===== src/rtl/sine_nco_pkg.sv =====
// Shared constants and types for the quarter-wave sine NCO.
// The PHASE_DITHER_EN macro selects LFSR phase dithering in nco_phase_accum.
package sine_nco_pkg;

  localparam int unsigned ROM_ADDR_W = 14;
  localparam int unsigned ROM_DATA_W = 16;
  localparam int unsigned PHASE_W    = 16;
  localparam int unsigned OUT_W      = 17;

  // Quadrant codes taken from the top two phase bits
  localparam logic [1:0] Q0 = 2'b00;
  localparam logic [1:0] Q1 = 2'b01;
  localparam logic [1:0] Q2 = 2'b10;
  localparam logic [1:0] Q3 = 2'b11;

  // 15-bit Fibonacci LFSR, polynomial x^15 + x^14 + 1
  localparam int unsigned LFSR_W    = 15;
  localparam logic [14:0] LFSR_SEED = 15'h0001;
  localparam logic [14:0] LFSR_TAPS = 15'h6000;

  typedef struct packed {
    logic [1:0]            quad;
    logic [ROM_ADDR_W-1:0] idx;
  } phase_t;

  function automatic logic [LFSR_W-1:0] lfsr_step(input logic [LFSR_W-1:0] s);
    return {s[LFSR_W-2:0], ^(s & LFSR_TAPS)};
  endfunction

endpackage


===== src/rtl/nco_phase_accum.sv =====
// Phase accumulator: FCW register, accumulator with sync clear, phase offset add
// and optional LFSR dither (enabled by defining PHASE_DITHER_EN).
module nco_phase_accum
  import sine_nco_pkg::*;
#(
  parameter int unsigned ACC_W  = 32,
  parameter int unsigned DITH_W = 8
) (
  input  logic               i_clk,
  input  logic               i_rst_n,
  input  logic [ACC_W-1:0]   i_fcw,
  input  logic               i_fcw_load,
  input  logic [PHASE_W-1:0] i_phase_off,
  input  logic               i_en,
  input  logic               i_sync,
  output logic [PHASE_W-1:0] o_phase,
  output logic               o_valid
);

  localparam int unsigned ExtW = PHASE_W + DITH_W;

  logic [ACC_W-1:0]   fcw_q;
  logic [ACC_W-1:0]   acc_q;
  logic [ACC_W-1:0]   acc_base;
  logic [ACC_W-1:0]   acc_d;
  logic [DITH_W-1:0]  dith;
  logic [PHASE_W-1:0] phase_d;

`ifdef PHASE_DITHER_EN
  logic [LFSR_W-1:0] lfsr_q;

  // LFSR advances once per accepted sample; sync leaves it running
  always_ff @(posedge i_clk or negedge i_rst_n) begin
    if (!i_rst_n) begin
      lfsr_q <= LFSR_SEED;
    end else if (i_en) begin
      lfsr_q <= lfsr_step(lfsr_q);
    end
  end

  assign dith = lfsr_q[DITH_W-1:0];
`else
  // Zero dither keeps the datapath a plain truncation
  assign dith = '0;
`endif

  // Sync forces the sample to see a cleared accumulator
  assign acc_base = i_sync ? '0 : acc_q;

  // Next accumulator value and sample phase (dither carry may ripple into the phase)
  always_comb begin
    acc_d = acc_q;
    if (i_sync) acc_d = '0;
    if (i_en)   acc_d = acc_base + fcw_q;
    phase_d = PHASE_W'((acc_base[ACC_W-1 -: ExtW] + ExtW'(dith)) >> DITH_W) + i_phase_off;
  end

  // FCW, accumulator and registered phase/valid
  always_ff @(posedge i_clk or negedge i_rst_n) begin
    if (!i_rst_n) begin
      fcw_q   <= '0;
      acc_q   <= '0;
      o_phase <= '0;
      o_valid <= 1'b0;
    end else begin
      if (i_fcw_load) fcw_q <= i_fcw;
      acc_q   <= acc_d;
      o_valid <= i_en;
      if (i_en) o_phase <= phase_d;
    end
  end

endmodule


===== src/rtl/sine_nco_ctrl.sv =====
// Full-wave NCO around a quarter-wave sine ROM: quadrant fold to the ROM
// address, quadrant/valid delay matching the ROM latency, sign restore.
// Define PHASE_DITHER_EN to enable LFSR phase dithering.
module sine_nco_ctrl
  import sine_nco_pkg::*;
#(
  parameter int unsigned ACC_W   = 32,
  parameter int unsigned ROM_LAT = 1,
  parameter int unsigned DITH_W  = 8
) (
  input  logic                  i_clk,
  input  logic                  i_rst_n,
  input  logic [ACC_W-1:0]      i_fcw,
  input  logic                  i_fcw_load,
  input  logic [PHASE_W-1:0]    i_phase_off,
  input  logic                  i_en,
  input  logic                  i_sync,
  output logic [ROM_ADDR_W-1:0] o_rom_addr,
  input  logic [ROM_DATA_W-1:0] i_rom_data,
  output logic [OUT_W-1:0]      o_data,
  output logic                  o_valid
);

  logic [PHASE_W-1:0]    phase;
  logic                  phase_vld;
  phase_t                ph;
  logic [ROM_ADDR_W-1:0] addr_fold;

  logic [1:0]                quad_a_q;
  logic                      vld_a_q;
  logic [ROM_LAT-1:0][1:0]   quad_dly_q;
  logic [ROM_LAT-1:0]        vld_dly_q;
  logic [1:0]                quad_b;
  logic                      vld_b;
  logic [OUT_W-1:0]          mag_ext;
  logic [OUT_W-1:0]          sample;

  nco_phase_accum #(
    .ACC_W  (ACC_W),
    .DITH_W (DITH_W)
  ) u_accum (
    .i_clk       (i_clk),
    .i_rst_n     (i_rst_n),
    .i_fcw       (i_fcw),
    .i_fcw_load  (i_fcw_load),
    .i_phase_off (i_phase_off),
    .i_en        (i_en),
    .i_sync      (i_sync),
    .o_phase     (phase),
    .o_valid     (phase_vld)
  );

  assign ph = phase_t'(phase);

  // Odd quadrants walk the quarter table backwards
  always_comb begin
    addr_fold = ph.idx;
    unique case (ph.quad)
      Q0, Q2: addr_fold = ph.idx;
      Q1, Q3: addr_fold = ~ph.idx;
    endcase
  end

  // Stage A address register plus quadrant/valid delay covering the ROM read
  always_ff @(posedge i_clk or negedge i_rst_n) begin
    if (!i_rst_n) begin
      o_rom_addr <= '0;
      quad_a_q   <= Q0;
      vld_a_q    <= 1'b0;
      quad_dly_q <= '0;
      vld_dly_q  <= '0;
    end else begin
      if (phase_vld) begin
        o_rom_addr <= addr_fold;
        quad_a_q   <= ph.quad;
      end
      vld_a_q       <= phase_vld;
      quad_dly_q[0] <= quad_a_q;
      vld_dly_q[0]  <= vld_a_q;
      for (int i = 1; i < ROM_LAT; i++) begin
        quad_dly_q[i] <= quad_dly_q[i-1];
        vld_dly_q[i]  <= vld_dly_q[i-1];
      end
    end
  end

  assign quad_b  = quad_dly_q[ROM_LAT-1];
  assign vld_b   = vld_dly_q[ROM_LAT-1];
  assign mag_ext = {1'b0, i_rom_data};

  // Lower half-wave is negated; a zero magnitude stays zero
  assign sample = (quad_b == Q2 || quad_b == Q3) ? -mag_ext : mag_ext;

  // Stage B output register, holds the last sample between strobes
  always_ff @(posedge i_clk or negedge i_rst_n) begin
    if (!i_rst_n) begin
      o_data  <= '0;
      o_valid <= 1'b0;
    end else begin
      o_valid <= vld_b;
      if (vld_b) o_data <= sample;
    end
  end

endmodule


===== config.mk =====
export PLATFORM = ihp-sg13g2
export DESIGN_NAME = sine_nco_ctrl
export DESIGN_NICKNAME = d
export VERILOG_FILES = /design/src/rtl/sine_nco_pkg.sv /design/src/rtl/nco_phase_accum.sv /design/src/rtl/sine_nco_ctrl.sv
export SDC_FILE = /design/constraint.sdc
export NUM_CORES = 1
export LEC_CHECK = 0
export BUFFER_PORTS_ARGS = -buffer_cell sg13g2_buf_4
export CELL_PAD_IN_SITES_DETAIL_PLACEMENT = 2
export CELL_PAD_IN_SITES_GLOBAL_PLACEMENT = 2
export CORE_MARGIN = 20
export CORE_UTILIZATION = 39
export CTS_CLUSTER_SIZE = 8
export DETAILED_ROUTE_END_ITERATION = 16
export GPL_ROUTABILITY_DRIVEN = 1
export PLACE_DENSITY_LB_ADDON = 0.25
export SLEW_MARGIN = 30
export SYNTH_ARGS = -nofsm -noshare
export SYNTH_HDL_FRONTEND = slang
export SYNTH_SLANG_ARGS = --single-unit

===== constraint.sdc =====
create_clock -name i_clk -period 2 [get_ports i_clk]
set_input_delay 0 -clock i_clk [delete_from_list [all_inputs] [get_ports i_clk]]
set_output_delay 0 -clock i_clk [all_outputs]
set_load 0.02 [all_outputs]

* Word level (Yosys, flattened, before mapping) *
Cells that the tools add are included.

operators by class
  equal/unequal tests = 5
  add/subtract/negate cells = 3
  bitwise logic cells = 1
  reductions and logical operators = 4
  muxes and demuxes = 4

operators with widths
  cell                                                             number
  32-bit two-way mux                                               2
  32-bit adder                                                     1
  14-bit one-hot mux with 2 select lines                           1
  17-bit two-way mux                                               1
  16-bit negation with 17-bit output                               1
  16-bit adder                                                     1
  14-bit NOT                                                       1
  2-bit == test, second input constant                             4
  2-bit OR reduction                                               2
  2-bit by 1-bit == test with 1-bit output, second input constant  1
  2-bit logical NOT                                                1
  1-bit logical OR                                                 1

word-level totals
  input bits = 69
  flip-flop bits (word level) = 119
  word-level logic and storage cells = 28
  output and inout bits = 32

* Longest topological paths before layout *
Gate-level depths: netlist of the first run.

  depth in word-level cells = 3
  depth in mapped cells = 13
  depth with buffers taken out = 10

* Hierarchy *
From an unflattened synthesis of the first run, not the netlist that was laid out.

unflattened totals
  cells, all modules = 1102
  area, all modules = 15432.3 µm²

modules (own cells, without submodules)
  module           seq. area each (µm²)  cells each  instances  area each (µm²)
  nco_phase_accum  3968.1                904         1          11925.1
  sine_nco_ctrl    1763.6                198         1          3507.2

* Worst setup path after synthesis of the first run *
Ideal clock, no wire load.

  path type = reg-to-reg
  from = register u_accum.fcw_q[2]
  to = register u_accum.acc_q[23]
  buffers on the path = 1
  period minus slack after synthesis = 1707 ps
  setup time = 123 ps
  data required time = 1877 ps
  cell stages (with the launch flop) = 12
  setup slack = 293 ps
  data arrival time = 1584 ps
  cells stage by stage = dfrbpq_1 > buf_16 > a22oi_1 > nand3_1 > a221oi_1 > nor4_2 > or2_1 > a221oi_1 > a221oi_1 > o21ai_1 > nand3_1 > xnor2_1

on the way
  word-level cells in the longest chain between the ends = 2

ends and longest elaborated chain
  item                         line                   source
  start: declaration           nco_phase_accum.sv:22  logic [ACC_W-1:0] fcw_q;
  start signal: assignment     nco_phase_accum.sv:66  if (i_fcw_load) fcw_q <= i_fcw;
  32-bit adder                 nco_phase_accum.sv:54  if (i_en) acc_d = acc_base + fcw_q;
  32-bit two-way mux           nco_phase_accum.sv:54
  named net u_accum.acc_d[23]  nco_phase_accum.sv:25  logic [ACC_W-1:0] acc_d;
  end signal: assignment       nco_phase_accum.sv:62  acc_q <= '0;
  end signal: assignment       nco_phase_accum.sv:67  acc_q <= acc_d;
  end: declaration             nco_phase_accum.sv:23  logic [ACC_W-1:0] acc_q;

The timed path passes the listed nets, and every way through them passes these cells.
A chain may end at the register's enable or synchronous reset.

* Worst setup path after layout of the first run *
  from = register u_accum.acc_q[16]
  to = register u_accum.o_phase[8]

on the way
  word-level cells in the longest chain between the ends = 2

ends and longest elaborated chain
  item                    line                   source
  32-bit two-way mux      -
  16-bit adder            nco_phase_accum.sv:55  phase_d = PHASE_W'((acc_base[ACC_W-1 -: ExtW] + ExtW'(dith)) >> DITH_W) + i_phase_off;
  end signal: assignment  nco_phase_accum.sv:69  if (i_en) o_phase <= phase_d;
  end: declaration        nco_phase_accum.sv:16  output logic [PHASE_W-1:0] o_phase,

Every way passes these cells.

==> results of run 1 <==
[path summary, 6_finish.rpt]
| path | to | slack [ps] |
|---|---|---|
| max | u_accum.o_phase[8] | 110 |
| min in group asynchronous | u_accum.fcw_q[3] | 220 |
| min | u_accum.fcw_q[19] | 6 |
| min reg2reg | vld_b | 200 |
| max reg2reg | u_accum.o_phase[8] | 110 |
| max in group asynchronous | vld_b | 1030 |
[registers in the layout, indices dropped and copies added, names as in the netlist]
name,cells
vld_b,1
o_rom_addr,14
quad_b,1
vld_a_q,1
u_accum.o_valid,1
u_accum.fcw_q,32
u_accum.o_phase,16
u_accum.acc_q,32
o_valid,1
quad_a_q,1
o_data,17
[Yosys cell counts (all sizes together) (26+ instances only)]
| library cell | n | area (µm²) |
|---|---|---|
| a21oi | 94 | 853 |
| buf | 90 | 960 |
| dfrbpq | 117 | 5730 |
| inv | 39 | 220 |
| mux2 | 31 | 564 |
| nand2 | 94 | 686 |
| nor2 | 118 | 860 |
| nor2b | 26 | 240 |
| nor3 | 28 | 254 |
| o21ai | 95 | 862 |
| xnor2 | 89 | 1290 |
[final cells by class]
cell class / count / area, µm²
Clock inverter: 11 / 59.9
Fill cell: 2412 / 18300
Timing Repair Buffer: 312 / 3740
Clock buffer: 49 / 1500
Multi-Input combinational cell: 791 / 8140
Inverter: 39 / 220
Sequential cell: 117 / 5740
[layer usage]
layer	vias up	wire length, µm	track usage	share of wire
Metal5	-	66	0	0.0016
Metal4	2	809	0.00126	0.019
Metal3	102	17200	0.145	0.41
Metal2	4001	24300	0.269	0.57
Metal1	4191	-	-	-
[timing repair]
action / in CTS / in global routing
gates resized for setup: 0 / 13
pin swaps: 1 / 20
endpoints found under the hold margin: 71 / 0
hold buffers: 77 / 0
setup buffers: 1 / 20
setup endpoints to repair: 1 / 22
[power groups by stage]
stage | Sequential (mW) | Combinational, mW | Clock, mW
2_1_floorplan | 4.24 | 1.73 | 0
3_3_place_gp | 4.28 | 2.43 | 0
3_5_place_dp | 4.31 | 2.51 | 0
4_1_cts | 4.30 | 2.74 | 3.41
5_1_grt | 4.39 | 3.12 | 3.56
6_report | 4.33 | 2.85 | 3.40
[logic make-up (layout without fill, tap and decap cells)]
logic type | after synthesis | in the layout | share of synthesized area
compound gates | 255 | 255 | 0.170
simple gates | 398 | 398 | 0.229
buf+inv | 129 | 411 | 0.0785
xor+xnor | 107 | 107 | 0.103
flops | 117 | 117 | 0.382
mux | 31 | 31 | 0.0376
[critical path: cells and delay by family (launching register included)]
family                 cells  cell delay, ps
buffers and inverters      3             600
AO/OA/AOI/OAI              6             800
AND/OR/NAND/NOR            1              40
XOR/XNOR                   1             120
flip-flops                 1             220
==> flow_metrics.tcl, run 1 <==
set metrics [dict create \
    outcome "finished, violations left" \
    violations "max-fanout violations" \
    rsz0062_at_grt "yes" \
    intPower_mw 7.67 \
    start_kind "flop" \
    clock_latency_ps 380 \
    synthFlopType "dfrbpq_1" \
    htreeDepth 5 \
    die_area_mm2 0.0558 \
    die_h_um 236 \
    fin_ws_ps 113 \
    total_power_mw 10.6 \
    ys_warn_count 1 \
    start_util 0.398 \
    wl_per_cell_um 32.1 \
    grt_pass1_vias 8849 \
    drc 0 \
    p_switching_mw 2.90 \
    powerDensity_mw_per_mm2 545 \
    tightest_slew_ps 387 \
    ys_types 39 \
    firstDrtPassIters 4 \
    placementRows 51 \
    mostFrequentLayoutCells "118 x buf_1, 116 x nor2_1, 114 x dfrbpq_1" \
    io_pins 101 \
    cp_slowest_stage_delay_ps 390 \
    crit_top_cell "o21ai_1" \
    p_leak_nw 1260 \
    gp_congestion 0.486 \
    endpoint_kind "flop" \
    routed_wl_um 42400 \
    groute.usage.overall 0.100 \
    cts_buffers 49 \
    path_cells "a21o_1, a221oi_1, o21ai_1, buf_1, a221oi_1, buf_2, nor2_1, o21ai_1, xnor2_1, o21ai_1, dlygate4sd3_1" \
    portBuffers 100 \
    setup-violations-final 0 \
    cts_tree "built" \
    clock-sinks 117 \
    fp.dieW_um 236 \
    crit_required_ps 2250 \
    critPathMaxFanout 7 \
    hold_ws_ps 6.15 \
    hold_path.class "primary input to flop" \
    cap_violations 0 \
    netSwitchingFraction 0.275 \
    gr-total-overflow 0 \
    share_comb_of_total_power 0.269 \
    cts_buffer_depth 3 \
    final_common_cell "buf_1" \
    dp_hpwl_um 28400 \
    cp_slowest_cell "dlygate4sd3_1" \
    syn_area_per_cell_um2 14.5 \
    setup_tns_ps 0 \
    place_area_mm2 0.0164 \
    antenna_found_initial 0 \
    synth_fp_nets 1106 \
    slew_headroom 0.846 \
    hp-start "i_fcw_load" \
    layout.nets 1379 \
    finalCoreUtilization 0.514 \
    slew_violations 0 \
    criticalPathCategory "flop to flop" \
    min_period_ps 1890 \
    final_area_mm2 0.0194 \
    antenna_cells 0 \
    drv_fanout 1 \
    hold_viol 0 \
    peakVddDrop_v 0.0153 \
    tap-cell-count 0 \
    cp.arrival_ps 2140 \
    layoutNonFillerInstCount 1319 \
    dp.cells 1161 \
    crit_path_start "u_accum.acc_q[16]" \
    yosys_register_bits 117 \
    grt_max_degree 17 \
    via_per_inst 6.29 \
    post-place-ws_ps 23.7 \
    syn_inst 1037 \
    drt-initial-drc-count 373 \
    ys_seq_area_frac 0.382 \
    fin_crit_sh 0.944 \
    clockPowerShare 0.321 \
    r2r-start "u_accum.acc_q[16]" \
    drive_above_1_share 0.140 \
    power_frac_seq 0.409 \
    drtAntennaViolNets 0 \
    hold_path_depth 4 \
    clock_skew_ps 16.5 \
    area_delta_synth_final_pct 29.2 \
    routed-via-count 8296 \
    clk_pin_slew_ps 30 \
    fmax_mhz 530 \
    cts_root_buffer "buf_8" \
    core_mm2 0.0378 \
    grt_pass1_wl_um 64800 \
    netlist_area_mm2 0.0150 \
    rr_worst_depth 11 \
]
(Power assumes the default switching activity.)
==> run 2, diff against run 1 <==
Settings changed: CTS_CLUSTER_SIZE 8 to 4, REMOVE_ABC_BUFFERS set to 1.
==> flow_metrics.tcl, run 2 (synthesis gave the netlist of run 1 again) <==
set metrics [dict create \
    grt_max_degree 17 \
    grt_pass1_wl_um 62100 \
    p_leak_nw 1270 \
    routed_wl_um 40400 \
    drive_above_1_share 0.148 \
    cp-endpoint "u_accum.acc_q[26]" \
    drtAntennaViolNets 0 \
    fillers 2372 \
    final_area_mm2 0.0195 \
    powerDensity_mw_per_mm2 540 \
    via_per_inst 6.11 \
    metal3_length_um 16700 \
    fmax_mhz 515 \
    die_area_mm2 0.0558 \
    final_common_cell "buf_1" \
    grt_pass1_vias 8800 \
    dp.cells 1168 \
    crit_path_start "u_accum.acc_q[17]" \
    slew_violations 0 \
    start_kind "flop" \
    layout.nets 1387 \
    placementRows 51 \
    rr_worst_depth 13 \
    place_area_mm2 0.0164 \
    post-place-ws_ps 26.0 \
    core_mm2 0.0378 \
    io_pins 101 \
    dp_hpwl_um 28000 \
    top_layer "Metal5" \
    routed-via-count 8109 \
    cp.arrival_ps 2170 \
    gp_congestion 0.481 \
    cts_buffer_depth 3 \
    crit_required_ps 2230 \
    area_delta_synth_final_pct 29.6 \
    setup_tns_ps 0 \
    cts_buffers 49 \
    firstDrtPassIters 5 \
    r2r-end "u_accum.acc_q[26]" \
    endpoint_kind "flop" \
    start_util 0.398 \
    clk_pin_slew_ps 20 \
    fin_ws_ps 58.2 \
    violations "max-fanout violations" \
    top_regs "u_accum.acc_q x32, u_accum.fcw_q x32, o_data x17" \
    drt-initial-drc-count 449 \
    groute.usage.overall 0.0950 \
    gr-total-overflow 0 \
    antenna_found_initial 0 \
    cts_tree "built" \
    clock_latency_ps 370 \
    htreeDepth 5 \
    drv_fanout 1 \
    mostFrequentLayoutCells "128 x buf_1, 117 x nor2_1, 107 x dfrbpq_1" \
    outcome "finished, violations left" \
    dr_wl_metal4_um 511 \
    antenna_cells 0 \
    portBuffers 100 \
    clock-sinks 117 \
    cap_violations 0 \
    hold_viol 0 \
    hold_path.class "primary input to flop" \
    peakVddDrop_v 0.0158 \
    cts_root_buffer "buf_8" \
    fin_crit_sh 0.971 \
    ff2ff_setup_slack_ps 60 \
    fp.dieW_um 236 \
    r2r-start "u_accum.acc_q[17]" \
    clock_skew_ps 11.1 \
    wl_per_cell_um 30.4 \
    critPathMaxFanout 8 \
    setup-violations-final 0 \
    tap-cell-count 0 \
    tightest_slew_ps 397 \
    wl_metal2_um 23100 \
    slew_headroom 0.842 \
    min_period_ps 1940 \
    drc 0 \
    criticalPathCategory "flop to flop" \
    layoutNonFillerInstCount 1327 \
    die_h_um 236 \
]
==> run 2: cell count changes in the layout (fill, tap and decap cells not counted), moves of 2 or more <==
cell / before / now
nor3_1: 28 / 26
buf_1: 118 / 128
dfrbpq_1: 114 / 107
dlygate4sd3_1: 77 / 75
nor3_2: 0 / 2
dfrbpq_2: 3 / 10
==> run 2: final cells by class <==
| cell class | count | area, µm² | share of cell area |
|---|---|---|---|
| Timing Repair Buffer | 320 | 3770 | 0.194 |
| Inverter | 39 | 220 | 0.0113 |
| Clock buffer | 49 | 1500 | 0.0773 |
| Multi-Input combinational cell | 791 | 8160 | 0.419 |
| Clock inverter | 11 | 59.9 | 0.00308 |
| Sequential cell | 117 | 5750 | 0.295 |
==> run 2: through the flow <==
step            util  hold slack, ps  total power [mW]
3_3_place_gp   0.435             168              6.72
6_report       0.516            31.5              10.5
2_1_floorplan      -            32.2              5.79
4_1_cts        0.509            1.61              10.4
3_5_place_dp   0.435             170              6.83
5_1_grt        0.516            26.0              11.0
==> run 2: critical path: stages (launching register included) <==
cell,delay (ps)
dfrbpq_1,270
nand2b_1,150
nor3_1,160
a221oi_1,80
buf_2,120
nor3_1,100
and2_2,140
a221oi_1,70
buf_2,110
o21ai_1,170
buf_2,140
mux2_1,160
a22oi_1,80
o21ai_1,70
==> run 2: worst min-delay path by stage <==
stage	startpoint	endpoint	cells after the start
6_report	i_fcw_load	u_accum.fcw_q[27]	3
5_1_grt	i_phase_off[10]	u_accum.o_phase[10]	5
4_1_cts	i_phase_off[10]	u_accum.o_phase[10]	5
3_5_place_dp	i_fcw[10]	u_accum.fcw_q[10]	3
3_3_place_gp	i_fcw[10]	u_accum.fcw_q[10]	3
2_1_floorplan	i_en	u_accum.o_valid	0
==> run 2: timing repair <==
| item | 4_1_cts | 5_1_grt |
|---|---|---|
| setup endpoints to repair | 1 | 19 |
| gates resized for setup | 0 | 22 |
| pin swaps | 1 | 23 |
| hold endpoints to repair | 70 | 0 |
| hold buffers | 75 | 0 |
| setup buffers | 1 | 23 |
==> run 2: power by group <==
part           switching (mW)  internal [mW]  total [mW]
Sequential              0.385           3.94        4.32
Combinational            1.46           1.35        2.81
Clock                   0.999           2.38        3.38
==> run 2: metal layers <==
metal | up-vias | track usage
Metal5 | - | 0
Metal3 | 71 | 0.142
Metal1 | 4207 | -
Metal4 | 2 | 0
Metal2 | 3829 | 0.250
==> run 3, diff against run 2 <==
Clock period 2 ns to 2.05 ns, I/O delays scaled along.
==> flow_metrics.tcl, run 3 (synthesis gave the netlist of run 1 again) <==
set metrics [dict create \
    grt_pass1_wl_um 62600 \
    gr-total-overflow 0 \
    cts_buffer_depth 3 \
    cp_slowest_stage_delay_ps 360 \
    dp_hpwl_um 27600 \
    setup-violations-final 0 \
    core_mm2 0.0378 \
    endpoint_kind "flop" \
    clock-sinks 117 \
    cap_violations 0 \
    final_common_cell "buf_1" \
    groute.usage.overall 0.0968 \
    tightest_slew_ps 365 \
    hold_path_depth 3 \
    wl_per_cell_um 31.0 \
    crit_required_ps 2290 \
    routed_wl_um 40900 \
    routed-via-count 8129 \
    top_regs "u_accum.acc_q x32, u_accum.fcw_q x32, o_data x17" \
    cts_tree "built" \
    layout.nets 1379 \
    cts_root_buffer "buf_8" \
    worst-path-stages 16 \
    via_per_inst 6.16 \
    start_util 0.398 \
    p_leak_nw 1270 \
    drive_above_1_share 0.137 \
    drt-initial-drc-count 379 \
    cts_buffers 49 \
    fp.dieW_um 236 \
    drv_fanout 1 \
    htreeDepth 5 \
    io_pins 101 \
    start_kind "primary input" \
    peakVddDrop_v 0.0121 \
    firstDrtPassIters 4 \
    final_area_mm2 0.0194 \
    cp.arrival_ps 2200 \
    fillers 2401 \
    criticalPathCategory "primary input to flop" \
    grt_max_degree 17 \
    antenna_found_initial 0 \
    violations "max-fanout violations" \
    fmax_mhz 510 \
    gp_congestion 0.481 \
    die_area_mm2 0.0558 \
    portBuffers 100 \
    powerDensity_mw_per_mm2 530 \
    ff2ff_setup_slack_ps 120 \
    drc 0 \
    die_h_um 236 \
    drtAntennaViolNets 0 \
    critPathTopFamily "buffers and inverters" \
    clk_pin_slew_ps 20 \
    total_power_mw 10.3 \
    fin_crit_sh 0.956 \
    area_delta_synth_final_pct 29.1 \
    outcome "finished, violations left" \
    hold_path.class "primary input to flop" \
    place_area_mm2 0.0164 \
    placementRows 51 \
    clock_latency_ps 380 \
    hold_viol 0 \
    cp_slowest_cell "dlygate4sd3_1" \
    multi_input_area_mm2 0.00815 \
    min_period_ps 1960 \
    clock_skew_ps 11.4 \
    path_buf_inv 7 \
    rr_worst_depth 12 \
    tap-cell-count 0 \
    antenna_cells 0 \
    seq_area_mm2 0.00574 \
    slew_violations 0 \
    critPathMaxFanout 8 \
    path_cells "dlygate4sd3_1, buf_4, buf_4, inv_4, buf_2, a21oi_1, or4_1, nor4_2, or4_1, nand4_1, buf_2, a221oi_1, buf_1, o21ai_1, nand3_1, xnor2_1" \
    mostFrequentLayoutCells "125 x buf_1, 117 x nor2_1, 113 x dfrbpq_1" \
    slew_headroom 0.854 \
    grt_pass1_vias 8693 \
]
-- run 3: cell types whose count changed in the layout (fill, tap and decap cells not counted), sizes merged --
cell / delta
dlygate4sd3: +1
buf: -9
-- run 3: worst paths after layout --
kind,startpoint,end
setup / recovery,i_sync,u_accum.acc_q[23]
hold / removal,i_fcw_load,u_accum.fcw_q[1]
setup reg to reg,u_accum.acc_q[11],u_accum.acc_q[23]
hold reg to reg,quad_a_q[1],quad_b[1]
max in group asynchronous,i_rst_n,u_accum.fcw_q[0]
min in group asynchronous,i_rst_n,u_accum.o_phase[13]
-- run 3: where the power goes --
| part | switching (mW) | internal [mW] |
|---|---|---|
| Clock | 1.02 | 2.33 |
| Combinational | 1.42 | 1.30 |
| Sequential | 0.373 | 3.84 |
| Total | 2.81 | 7.46 |
-- run 3: routing by layer --
metal	global-route usage	part of all wire	wire length, µm
Metal4	0.000788	0.0099	403
Metal3	0.139	0.40	16500
Metal2	0.261	0.58	23900
Metal5	0	0.00066	27
-- run 3: final cells by class --
class | count | area share
clock buffer | 49 | 0.0776
clock inverter | 11 | 0.00309
inverter | 39 | 0.0113
multi-input combinational | 791 | 0.420
sequential | 117 | 0.296
timing repair buffer | 312 | 0.192
-- run 3: tightest hold or removal path: cells and delay by family --
kind	cells	cell delay, ps
AOI/OAI and AO/OA	1	80
buffers and inverters	2	290
-- run 3: repair_timing --
| item | CTS | global route |
|---|---|---|
| setup buffers | 0 | 16 |
| setup endpoints to repair | 0 | 14 |
| gates resized for setup | 0 | 12 |
| hold endpoints to repair | 68 | 0 |
| hold buffers | 76 | 0 |
-- run 3: metrics by stage --
step	setup WS (ps)	instances	utilization	TNS (ps)	hold WS, ps
floorplan	249	947	-	0	32.2
global placement	95.4	1167	0.435	0	168
detailed placement	56.7	1167	0.435	0	171
CTS	35.1	1303	0.509	0	17.2
global route	-42.1	1319	0.513	-103	40.9
finish	90.0	1319	0.513	0	43.5
